<file path="src/rtl/scan_dec_ctrl_pkg.sv">
// rtl/scan_dec_ctrl_pkg.sv - shared state encoding and sizing for the scan sequencer
package scan_pkg;

  localparam int ROWS  = 8;
  localparam int SEL_W = 3;

  typedef enum logic [1:0] {
    IDLE  = 2'd0,
    SEEK  = 2'd1,
    DWELL = 2'd2,
    BLANK = 2'd3
  } scan_state_e;

  // Row after idx, wrapping 7 -> 0 through natural 3-bit overflow.
  function automatic logic [SEL_W-1:0] next_row(input logic [SEL_W-1:0] idx);
    return idx + SEL_W'(1);
  endfunction

endpackage

</file>
<file path="src/rtl/scan_dec_ctrl_if.sv">
// rtl/scan_dec_ctrl_if.sv - control-register side and decoder side signals of the scan sequencer
interface scan_dec_ctrl_if
  import scan_pkg::*;
#(
  parameter int DWELL_W = 16
);

  logic               i_en;
  logic [ROWS-1:0]    i_mask;
  logic [DWELL_W-1:0] i_dwell;
  logic               i_opt;
  logic [SEL_W-1:0]   o_sel;
  logic               o_opt;
  logic               o_valid;
  logic               o_frame;

  modport master (
    output i_en, i_mask, i_dwell, i_opt,
    input  o_sel, o_opt, o_valid, o_frame
  );

  modport slave (
    input  i_en, i_mask, i_dwell, i_opt,
    output o_sel, o_opt, o_valid, o_frame
  );

endinterface

</file>
<file path="src/rtl/scan_rr_pick.sv">
// rtl/scan_rr_pick.sv - rotating priority finder: first set mask bit at or after start, wrapping
module scan_rr_pick
  import scan_pkg::*;
(
  input  logic [ROWS-1:0]  mask,
  input  logic [SEL_W-1:0] start,
  output logic [SEL_W-1:0] idx,
  output logic             any
);

  // Walk offsets from far to near so the nearest enabled row is written last and wins.
  always_comb begin
    idx = start;
    any = 1'b0;
    for (int k = ROWS - 1; k >= 0; k--) begin
      if (mask[start + SEL_W'(k)]) begin
        idx = start + SEL_W'(k);
        any = 1'b1;
      end
    end
  end

endmodule

</file>
<file path="src/rtl/scan_dec_ctrl.sv">
// rtl/scan_dec_ctrl.sv - round-robin row scan sequencer driving the 3-to-8 select decoder
// Optional inter-row blanking gap enabled by SCAN_BLANK_EN.
module scan_dec_ctrl
  import scan_pkg::*;
#(
  parameter int DWELL_W   = 16,
  parameter int BLANK_CYC = 2
) (
  input logic             i_clk,
  input logic             i_rst,
  scan_dec_ctrl_if.slave  bus
);

  if (BLANK_CYC < 1 || BLANK_CYC > 15) begin : g_blank_range
    $error("BLANK_CYC must be in 1..15");
  end

  localparam logic [DWELL_W-1:0] CNT_ONE = DWELL_W'(1);
`ifdef SCAN_BLANK_EN
  localparam logic [DWELL_W-1:0] BLANK_LD = DWELL_W'(BLANK_CYC);
`endif

  scan_state_e        state_q;
  logic [SEL_W-1:0]   sel_q;
  logic               opt_q;
  logic               valid_q;
  logic               frame_q;
  logic [DWELL_W-1:0] cnt_q;
  logic               first_q;
  logic [SEL_W-1:0]   start_q;

  logic [SEL_W-1:0]   pick_idx;
  logic               pick_any;
  logic [DWELL_W-1:0] dwell_ld;
  logic               cnt_last;

  scan_rr_pick u_pick (
    .mask  (bus.i_mask),
    .start (start_q),
    .idx   (pick_idx),
    .any   (pick_any)
  );

  assign dwell_ld = (bus.i_dwell == '0) ? CNT_ONE : bus.i_dwell;
  assign cnt_last = (cnt_q == CNT_ONE);

  always_ff @(posedge i_clk or posedge i_rst) begin
    if (i_rst) begin
      state_q <= IDLE;
      sel_q   <= '0;
      opt_q   <= 1'b0;
      valid_q <= 1'b0;
      frame_q <= 1'b0;
      cnt_q   <= '0;
      first_q <= 1'b1;
      start_q <= '0;
    end else begin
      frame_q <= 1'b0;
      case (state_q)
        IDLE: begin
          valid_q <= 1'b0;
          if (bus.i_en && pick_any) begin
            state_q <= SEEK;
            first_q <= 1'b1;
            start_q <= '0;
          end
        end

        SEEK: begin
          if (!bus.i_en || !pick_any) begin
            state_q <= IDLE;
            valid_q <= 1'b0;
          end else begin
            sel_q   <= pick_idx;
            opt_q   <= bus.i_opt;
            cnt_q   <= dwell_ld;
            valid_q <= 1'b1;
            // A pick at or below the previous row means the scan wrapped around.
            frame_q <= !first_q && (pick_idx <= sel_q);
            first_q <= 1'b0;
            start_q <= next_row(pick_idx);
            state_q <= DWELL;
          end
        end

        DWELL: begin
          if (!bus.i_en) begin
            state_q <= IDLE;
            valid_q <= 1'b0;
          end else begin
            cnt_q <= cnt_q - CNT_ONE;
            if (cnt_last) begin
              valid_q <= 1'b0;
`ifdef SCAN_BLANK_EN
              cnt_q   <= BLANK_LD;
              state_q <= BLANK;
`else
              state_q <= SEEK;
`endif
            end
          end
        end

`ifdef SCAN_BLANK_EN
        BLANK: begin
          valid_q <= 1'b0;
          if (!bus.i_en) begin
            state_q <= IDLE;
          end else begin
            cnt_q <= cnt_q - CNT_ONE;
            if (cnt_last) begin
              state_q <= SEEK;
            end
          end
        end
`endif

        default: begin
          state_q <= IDLE;
          valid_q <= 1'b0;
        end
      endcase
    end
  end

  assign bus.o_sel   = sel_q;
  assign bus.o_opt   = opt_q;
  assign bus.o_valid = valid_q;
  assign bus.o_frame = frame_q;

endmodule

</file>
<file path="src/flat_wrapper.sv">
// flat-port wrapper written by rule: the top's interface ports become plain ports
module scan_dec_ctrl_flat import scan_pkg::*;
#(
  parameter int DWELL_W   = 16,
  parameter int BLANK_CYC = 2
)
  (i_clk, i_rst, bus_i_en, bus_i_mask, bus_i_dwell, bus_i_opt, bus_o_sel, bus_o_opt, bus_o_valid, bus_o_frame);
  scan_dec_ctrl_if #(.DWELL_W(DWELL_W)) bus_i ();
  input logic i_clk;
  input logic i_rst;
  input wire logic [$bits(bus_i.i_en)-1:0] bus_i_en;
  input wire logic [$bits(bus_i.i_mask)-1:0] bus_i_mask;
  input wire logic [$bits(bus_i.i_dwell)-1:0] bus_i_dwell;
  input wire logic [$bits(bus_i.i_opt)-1:0] bus_i_opt;
  output wire logic [$bits(bus_i.o_sel)-1:0] bus_o_sel;
  output wire logic [$bits(bus_i.o_opt)-1:0] bus_o_opt;
  output wire logic [$bits(bus_i.o_valid)-1:0] bus_o_valid;
  output wire logic [$bits(bus_i.o_frame)-1:0] bus_o_frame;
  assign bus_i.i_en = bus_i_en;
  assign bus_i.i_mask = bus_i_mask;
  assign bus_i.i_dwell = bus_i_dwell;
  assign bus_i.i_opt = bus_i_opt;
  assign bus_o_sel = bus_i.o_sel;
  assign bus_o_opt = bus_i.o_opt;
  assign bus_o_valid = bus_i.o_valid;
  assign bus_o_frame = bus_i.o_frame;
  scan_dec_ctrl #(.DWELL_W(DWELL_W), .BLANK_CYC(BLANK_CYC)) u_core (.i_clk(i_clk), .i_rst(i_rst), .bus(bus_i));
endmodule
</file>
<file path="config.mk">
export PLATFORM = asap7
export DESIGN_NAME = scan_dec_ctrl_flat
export DESIGN_NICKNAME = d
export VERILOG_FILES = /design/src/rtl/scan_dec_ctrl_pkg.sv /design/src/rtl/scan_dec_ctrl_if.sv /design/src/rtl/scan_rr_pick.sv /design/src/rtl/scan_dec_ctrl.sv /design/src/flat_wrapper.sv
export SDC_FILE = /design/constraint.sdc
export NUM_CORES = 1
export LEC_CHECK = 0
export BUFFER_PORTS_ARGS = -buffer_cell BUFx2_ASAP7_75t_R
export CORE_UTILIZATION = 26
export CORNER = WC
export CTS_CLUSTER_SIZE = 28
export DETAILED_ROUTE_END_ITERATION = 16
export PLACE_DENSITY = 0.42
export REMOVE_ABC_BUFFERS = 1
export SYNTH_ARGS = -nofsm -noshare
export SYNTH_HDL_FRONTEND = slang
export SYNTH_SLANG_ARGS = --single-unit
</file>
<file path="constraint.sdc">
# times in ps, capacitances in fF
create_clock -name i_clk -period 610 [get_ports i_clk]
set_input_delay 30.5 -clock i_clk [delete_from_list [all_inputs] [get_ports i_clk]]
set_output_delay 30.5 -clock i_clk [all_outputs]
set_load 2 [all_outputs]
</file>
==> parameters.txt, run 1 <==
Parameter                              Value

CTS
  CTS root buffer    BUFx4
  Worst-case clock buffer depth    2
  Clock net sink count    28
  Clock transition at path regs    43 ps
  Total CTS buffers    3
  TritonCTS clock tree    built
  Clock insertion delay at the later pin of the skew report    79 ps
  Total number of H-tree levels    1

STA
  RSZ-0062 raised after global routing    true
  Slew @ Worst Pin    260 ps
  Final count of pins violating max slew    0
  Post-route fraction of the period consumed by the critical path    103%
  Setup slack after layout    -18.4 ps
  Final count of hold timing violations    0
  Clock Skew    4.03 ps
  Slew Limit Headroom    18.8%
  Time the final worst path needs with I/O delays and setup    628 ps
  Final setup fails    15
  Peak Freq    ~1600 MHz
  Sum of negative setup slack    -123 ps

Power and ir drop
  IR Drop Worst-Case VDD    1.16 mV
  Power Density    7300 mW/mm^2
  Post-route total power    0.400 mW
  Leakage Power    ~600 nW

Global route
  Global route overflow    0
  Via count of the first global-routing pass    3,324
  First-pass GRT wire length    roughly 1700 um
  Pin count of the biggest net entering global routing    29
  Aggregate global-route resource usage    6.23%

Drt
  Routed vias/inst    just under 7
  Via count    3,826
  Mean routed wirelength per cell    1.99 um
  Final routed wirelength across all metal layers    1130 um
  Detail Route Antenna Nets    0
  DR iter-0 viols    just under 90
  Detailed-router iteration count before antenna repair    3
  DR DRC count    0

Die
  Full die area    215 sq um
  Effective utilization at floorplan    26.6%
  Total I/O pin count    34
  Die width    14.7 um
  Placeable core region    between 150 and 200 sq um
  Height of the die    14.7 um
  Std-Cell Rows    46

Logic synthesis
  Sequential cell area fraction in the yosys report    25.4%
  Complex-gate fraction of the synthesized area    33.6%
  Count of yosys warnings during synthesis    1
  Top-area cell type share of the netlist area    25.4%
  Synthesized area per cell    0.123 sq um
  Number of synthesized register bits    28
  Synth Instances    338
  Simple-gate portion of the synthesized area    30.2%
  Xor/xnor share of the synthesized area    2.34%
  Proportion of synthesized flip-flops having asynchronous set or reset    100%
  Adder and majority gate portion of the synthesized area    less than 1%
  Top area cells in the synthesized netlist    DFFASRHQNx1 (25%), OA211x2 (6.4%), NAND2x1 (5.0%)
  Dominant combinational cell family by area after synthesis    compound AO/OA/AOI/OAI gates
  Dominant register cell in the synthesized netlist    DFFASRHQNx1
  Cell variety after synth    40
  Post-synth top area cell    DFFASRHQNx1
  Syn Std Cell Area    41.7 sq um

Cells and area
  Commonest non-fill, non-tap cell in the layout    BUFx2
  Proportion of layout cells with a drive suffix above 1    46.2%
  Most frequent cells in the layout    BUFx2 (110), INVx1 (31), DFFASRHQNx1 (28), TIEHIx1 (28)
  Final design utilization    34.9%
  Area growth from synthesis to layout    31.5%
  Antenna cells    0
  Nets    506

Critical path
  Required @ worst endpoint    668 ps
  Critical Path Source Type    flop
  Reg-to-reg setup timing slack    -18 ps
  Critical Setup Path Class    reg2reg
  Crit end category    flop
  Top fanout value on the critical path    7
  End of the worst register-to-register path    u_core.start_q[2]
  CP arrival    686 ps
  Worst-case reg-to-reg path depth    11
  Crit Reg-Reg Startpoint    u_core.start_q[0]

Worst hold path
  Worst Hold Endpoint    u_core.cnt_q[11]
  Number of cells on the worst hold path    4
  Worst Hold Launch    bus_i_dwell[11]
  Hold crit path type    in2reg

Status
  Violations in the final reports    negative setup slack
  Status    finished, violations left

Place
  Routability cong.    0.548
  Worst setup slack after placement    -13.1 ps
  DP HPWL    860 um
  Total of buffers placed on input and output ports    33

Run
  Max_cap viols    0
==> repair_timing <==
action	in CTS	in global routing
gates cloned	1	3
gates resized for setup	3	25
hold endpoints to repair	38	0
setup buffers	2	15
hold buffers	12	0
pin swaps	2	23
endpoints found under the setup margin	11	21
==> layout make-up <==
cell class	count	area, sq um
tie cells	28	1.22
multi-input cells	255	28.1
fillers	811	102
inverters	33	1.47
well taps	92	2.68
clock buffers	3	0.306
flip-flops and latches	28	10.6
repair buffers	129	10.4
==> through the flow <==
stage | cell area, sq um | hold WS (ps) | instances
5_1_grt | 54.8 | 0.0323 | 568
3_5_place_dp | 51.1 | 70.0 | 532
4_1_cts | 52.6 | 0.981 | 550
3_3_place_gp | 51.1 | 69.4 | 532
6_report | 54.8 | 3.97 | 568
2_1_floorplan | 41.0 | 38.3 | 344
==> routing by layer <==
metal	wire length [um]	GRT usage, %	vias up
M1	-	-	1492
M2	461	14.7	2163
M3	584	13.1	152
M4	63	0.875	19
M5	20	1.36	0
M6	0	0	0
M7	0	0	-
==> worst max path at each step <==
stage                     slack (ps)           endpoint              start  cells after the start
final                            -18  u_core.start_q[2]  u_core.start_q[0]                     11
after global routing             -30  u_core.start_q[2]  u_core.start_q[0]                     11
after CTS                        -10    u_core.cnt_q[6]  u_core.start_q[0]                     12
after detailed placement         -13    u_core.cnt_q[6]  u_core.start_q[0]                     11
after global placement           -14    u_core.cnt_q[6]  u_core.start_q[1]                     11
after floorplan                 -302   u_core.cnt_q[13]  u_core.start_q[1]                      9
==> cell families (layout without fill, tap and decap cells) <==
logic type      count (synthesis)  count (layout)
simple gates                  129             129
compound gates                119             119
buf+inv                        54             165
flops                          28              28
xor+xnor                        6               6
fa+ha+maj                       1               1
other cells                     1              28
==> critical path: stages (launching register included) <==
cell,delay [ps]
DFFASRHQNx1,124
BUFx10,57
BUFx6f,31
OA211x2,56
OR3x1,56
BUFx3,34
AND2x4,28
AND5x1,33
OR5x1,80
AO21x1,48
XNOR2x1,21
AO22x2,33
==> synth_stat cells (all sizes together) (10+ instances only) <==
cell,count
OA211,23
AND4,10
AOI21,10
OAI21,10
AND3,14
DFFASRHQN,28
AO21,23
NAND2,25
INV,33
BUF,21
NOR3,10
OA21,20
OR3,23
AND2,23
==> power by group <==
group / leakage (nW) / switching, mW / internal [mW]
registers: 66.6 / 0.0200 / 0.0680
logic: 529 / 0.140 / 0.152
clock network: 4.95 / 0.0126 / 0.00704
total: 601 / 0.173 / 0.227
==> sequential cells by signal, indices dropped and copies added, names as in the netlist <==
signal / count
u_core.bus.o_opt: 1
u_core.bus.o_frame: 1
u_core.bus.o_valid: 1
u_core.cnt_q: 16
u_core.bus.o_sel: 3
u_core.first_q: 1
u_core.state_q: 2
u_core.start_q: 3
No activity file was read; power rests on OpenSTA's default activity.
==> run 2, diff against run 1 <==
--- a/config.mk
+++ b/config.mk
@@ -10,7 +10,6 @@
 export CORNER = WC
 export CTS_CLUSTER_SIZE = 28
 export DETAILED_ROUTE_END_ITERATION = 16
-export PLACE_DENSITY = 0.42
 export REMOVE_ABC_BUFFERS = 1
 export SYNTH_ARGS = -nofsm -noshare
 export SYNTH_HDL_FRONTEND = slang
==> run 2 against run 1 <==
  * The flow still finishes with violations (negative setup slack)
  * Hold slack got worse by 1.4 ps
  * Register-to-register slack improved by 11 ps
  * Combinational power fell by 7.5%
  * Fmax increased by 1.8%
  * Largest cell class unchanged
  * Largest power group unchanged
==> parameters.txt, run 2 (synthesis results as in run 1) <==
Parameter                              Value

Die
  Placeable core region    157 sq um
  Total I/O pin count    34
  Std-Cell Rows    46
  Effective utilization at floorplan    between 20% and 30%
  Die width    14.7 um
  Height of the die    14.7 um
  Full die area    215 sq um

Drt
  Amount of wire on M4 after detailed routing    ~96 um
  Detailed-router iteration count before antenna repair    4
  Detail Route Antenna Nets    0
  Via count    approximately 3.7k
  Mean routed wirelength per cell    between 1.5 and 2 um
  Routed wire length on M3    531 um
  Routed vias/inst    between 6 and 7
  Detailed-routing wirelength on M2    380 um
  DR iter-0 viols    67
  DR DRC count    0
  Final routed wirelength across all metal layers    1020 um

Place
  Routability cong.    0.576
  Total of buffers placed on input and output ports    33
  DP HPWL    806 um
  Dpl cells    roughly 520

CTS
  Clock insertion delay at the later pin of the skew report    80 ps
  TritonCTS clock tree    built
  Clock transition at path regs    about 45 ps
  Clock net sink count    28
  Total number of H-tree levels    1
  CTS root buffer    BUFx4
  Total CTS buffers    3
  Worst-case clock buffer depth    2

Cells and area
  Area growth from synthesis to layout    25.5%
  Antenna cells    0
  Most frequent cells in the layout    BUFx2 (91), INVx1 (31), DFFASRHQNx1 (28), TIEHIx1 (28)
  Number of flip-flops in the largest register    16
  Final Non-Filler Cells    543
  Fill cell count    736
  Nets    480
  Commonest non-fill, non-tap cell in the layout    BUFx2
  Biggest register    u_core.cnt_q
  Multi-input gate area    27.8 sq um
  Register Area    roughly 11 sq um
  Proportion of layout cells with a drive suffix above 1    42.8%

Critical path
  Crit end category    flop
  Required @ worst endpoint    between 600 and 700 ps
  Top fanout value on the critical path    7
  Critical Path Source Type    flop
  CP arrival    676 ps
  Critical Setup Path Class    reg2reg

Worst hold path
  Hold crit path type    in2reg

Global route
  Pin count of the biggest net entering global routing    29
  Aggregate global-route resource usage    5.75%
  First-pass GRT wire length    1640 um
  Global route overflow    0
  Via count of the first global-routing pass    between 3k and 4k

STA
  Post-route fraction of the period consumed by the critical path    101%
  Sum of negative setup slack    -11.4 ps
  Final setup fails    3
  Peak Freq    1620 MHz
  Time the final worst path needs with I/O delays and setup    approximately 600 ps
  Slew Limit Headroom    around 16%
  Setup slack after layout    -7.09 ps
  Final count of hold timing violations    0
  RSZ-0062 raised after global routing    true
  Clock Skew    4.75 ps
  Slew @ Worst Pin    roughly 270 ps
  Worst hold margin    between 2 and 3 ps
  Final count of pins violating max slew    0

Power and ir drop
  Share of total power consumed by net switching    43.5%
  Power Density    7300 mW/mm^2
  IR Drop Worst-Case VDD    2.02 mV
  Sequential cell fraction of total power    22.7%
  Clock share of power    6.4%
  Internal Power    between 0.2 and 0.25 mW
  Net Sw Power    ~0.17 mW
  Post-route total power    0.382 mW
  Leakage Power    about 550 nW
  Share of power burned in combinational logic    70.9%

Status
  Violations in the final reports    negative setup slack
  Status    finished, violations left

Run
  Max_cap viols    0
==> run 2: power groups by stage <==
stage | sequential, mW | clock, mW | combinational (mW)
after global placement | 0.0875 | 0 | 0.261
after detailed placement | 0.0878 | 0 | 0.263
final | 0.0868 | 0.0245 | 0.271
after CTS | 0.0868 | 0.0248 | 0.268
after global routing | 0.0885 | 0.0263 | 0.283
after floorplan | 0.0929 | 0 | 0.196
==> run 2: path summary, 6_finish.rpt <==
| kind | to | cells after the start | startpoint | slack, ps |
|---|---|---|---|---|
| min in group asynchronous | u_core.bus.o_frame | 3 | i_rst | 19 |
| worst max register to register | u_core.start_q[2] | 11 | u_core.start_q[0] | -7 |
| worst max-delay path | u_core.start_q[2] | 11 | u_core.start_q[0] | -7 |
| worst min-delay path | u_core.cnt_q[4] | 4 | bus_i_dwell[4] | 3 |
| max in group asynchronous | u_core.first_q | 3 | i_rst | 498 |
| worst min register to register | u_core.bus.o_valid | 1 | u_core.bus.o_valid | 83 |
==> run 2: what timing repair did <==
item,in CTS,in global routing
pin swaps,2,4
gates cloned,2,0
setup endpoints to repair,10,19
gates resized for setup,4,2
endpoints found under the hold margin,36,1
setup buffers,3,2
hold buffers,10,1
==> run 2: critical path, stage by stage (launching register included) <==
cell and delay (ps):
DFFASRHQNx1 118, BUFx3 53, BUFx2 49, OA211x2 61
NOR3x1 32, AO211x2 47, BUFx2 30, NOR3x1 18
OR5x1 82, AO21x1 47, XNOR2x1 22, AO22x2 36
==> run 2: stage by stage <==
stage | instance area, sq um | setup WS (ps) | utilization [%]
floorplan | 41.0 | -302 | -
global placement | 50.3 | -1.53 | 32.1
detailed placement | 50.3 | -7.35 | 32.1
CTS | 52.1 | -5.90 | 33.2
global route | 52.3 | -21.5 | 33.4
finish | 52.3 | -7.09 | 33.4
==> run 2: final cells by class <==
| class | instances | area share (%) |
|---|---|---|
| clock buffer | 4 | 0.919 |
| inverter | 33 | 2.81 |
| multi-input combinational | 255 | 53.2 |
| sequential | 28 | 20.3 |
| tap | 92 | 5.13 |
| tie | 28 | 2.34 |
| timing repair buffer | 103 | 15.3 |
==> run 2: metal layers <==
metal	up-vias	part of all wire, %	global-route usage (%)
M7	-	0	0
M1	1440	-	-
M5	0	0.79	0.349
M2	2052	37	13.3
M4	16	9.4	1.17
M3	213	52	12.7
M6	0	0	0
==> run 3, diff against run 2 <==
--- a/config.mk
+++ b/config.mk
@@ -10,6 +10,7 @@
 export CORNER = WC
 export CTS_CLUSTER_SIZE = 28
 export DETAILED_ROUTE_END_ITERATION = 16
+export HOLD_SLACK_MARGIN = 3.0
 export REMOVE_ABC_BUFFERS = 1
 export SYNTH_ARGS = -nofsm -noshare
 export SYNTH_HDL_FRONTEND = slang
==> run 3 against run 2 <==
  * Largest power group unchanged
  * Design area up 0.14%
  * The run still ends with negative setup slack unresolved
  * Critical path type unchanged
  * Combinational power about the same
  * Core utilization about the same
  * First-iteration DRC count up 1.5%
==> parameters.txt, run 3 (synthesis results as in run 1) <==
Parameter                              Value

Status
  Status    finished, violations left
  Violations in the final reports    negative setup slack

STA
  Post-route fraction of the period consumed by the critical path    101%
  Final count of pins violating max slew    0
  Final setup fails    3
  Slew Limit Headroom    approximately 17%
  Clock Skew    around 5 ps
  Sum of negative setup slack    -11.9 ps
  Setup slack after layout    -7.16 ps
  Time the final worst path needs with I/O delays and setup    617 ps
  Final count of hold timing violations    0
  Peak Freq    approximately 1600 MHz
  RSZ-0062 raised after global routing    true
  Slew @ Worst Pin    267 ps

Die
  Total I/O pin count    34
  Full die area    215 sq um
  Effective utilization at floorplan    26.6%
  Die width    ~15 um
  Std-Cell Rows    46
  Height of the die    14.7 um
  Placeable core region    157 sq um

CTS
  Total number of H-tree levels    1
  Clock transition at path regs    45 ps
  Total CTS buffers    3
  CTS root buffer    BUFx4
  TritonCTS clock tree    built
  Worst-case clock buffer depth    2
  Clock insertion delay at the later pin of the skew report    80 ps
  Clock net sink count    28

Drt
  Routed vias/inst    6.84
  Mean routed wirelength per cell    around 1.9 um
  Via count    3,722
  Final routed wirelength across all metal layers    approximately 1000 um
  DR iter-0 viols    68
  DR DRC count    0
  Detail Route Antenna Nets    0
  Detailed-router iteration count before antenna repair    4

Run
  Max_cap viols    0

Power and ir drop
  Power Density    approximately 7300 mW/mm^2
  IR Drop Worst-Case VDD    2.02 mV
  Leakage Power    547 nW

Place
  Routability cong.    0.576
  Dpl cells    521
  Total of buffers placed on input and output ports    33
  DP HPWL    ~810 um

Critical path
  Required @ worst endpoint    669 ps
  Critical Setup Path Class    reg2reg
  Critical Path Source Type    flop
  Crit end category    flop
  Top fanout value on the critical path    7
  CP arrival    676 ps

Cells and area
  Commonest non-fill, non-tap cell in the layout    BUFx2
  Antenna cells    0
  Nets    481
  Proportion of layout cells with a drive suffix above 1    42.9%
  Most frequent cells in the layout    BUFx2 (92), INVx1 (31), DFFASRHQNx1 (28), TIEHIx1 (28)
  Number of flip-flops in the largest register    16
  Fill cell count    about 740
  Final Non-Filler Cells    around 540
  Area growth from synthesis to layout    25.7%
  Final design utilization    approximately a third
  Biggest register    u_core.cnt_q

Global route
  First-pass GRT wire length    1640 um
  Aggregate global-route resource usage    5.76%
  Via count of the first global-routing pass    approximately 3.4k
  Pin count of the biggest net entering global routing    29
  Global route overflow    0

Worst hold path
  Hold crit path type    in2reg
## run 3: cell type report
class | instances | area, sq um | area share, %
Inverter | 33 | 1.47 | 2.81
Tie cell | 28 | 1.22 | 2.34
Sequential cell | 28 | 10.6 | 20.3
Tap cell | 92 | 2.68 | 5.12
Timing Repair Buffer | 104 | 8.11 | 15.5
Multi-Input combinational cell | 255 | 27.8 | 53.1
Clock buffer | 4 | 0.481 | 0.918
## run 3: timing repair
item	CTS	global route
gates cloned	2	0
hold endpoints to repair	37	1
resized for setup	4	2
pin swaps	2	4
setup buffers	3	2
hold buffers	11	1
endpoints found under the setup margin	10	19
## run 3: critical path, cell delays in order (launching register included)
cell         delay (ps)
DFFASRHQNx1         118
BUFx3                53
BUFx2                49
OA211x2              61
NOR3x1               32
AO211x2              47
BUFx2                30
NOR3x1               18
OR5x1                82
AO21x1               47
XNOR2x1              22
AO22x2               36
## run 3: path summary, 6_finish.rpt
| check | endpoint | startpoint | cells past startpoint | slack [ps] |
|---|---|---|---|---|
| hold / removal | u_core.cnt_q[12] | bus_i_dwell[12] | 4 | 3 |
| hold reg to reg | u_core.bus.o_valid | u_core.bus.o_valid | 1 | 83 |
| max in group asynchronous | u_core.first_q | i_rst | 3 | 498 |
| min in group asynchronous | u_core.bus.o_frame | i_rst | 3 | 19 |
| setup / recovery | u_core.start_q[2] | u_core.start_q[0] | 11 | -7 |
| setup reg to reg | u_core.start_q[2] | u_core.start_q[0] | 11 | -7 |
## run 3: power breakdown
part           switching (mW)  internal (mW)
logic                   0.134          0.136
clock network          0.0132         0.0113
registers              0.0192         0.0675
## run 3: per-stage QoR
step | hold slack (ps) | power, mW | cell area, sq um | setup slack, ps
6_report | 3.24 | 0.382 | 52.4 | -7.16
5_1_grt | 3.10 | 0.398 | 52.4 | -21.5
4_1_cts | 3.81 | 0.380 | 52.1 | -5.90
3_5_place_dp | 71.7 | 0.350 | 50.3 | -7.35
3_3_place_gp | 72.3 | 0.348 | 50.3 | -1.53
2_1_floorplan | 38.3 | 0.289 | 41.0 | -302
## run 3: per-layer routing
layer	wire (um)	global-route usage [%]
M3	531	12.7
M7	0	0
M6	0	0
M5	7	0.349
M4	100	1.19
M2	377	13.3
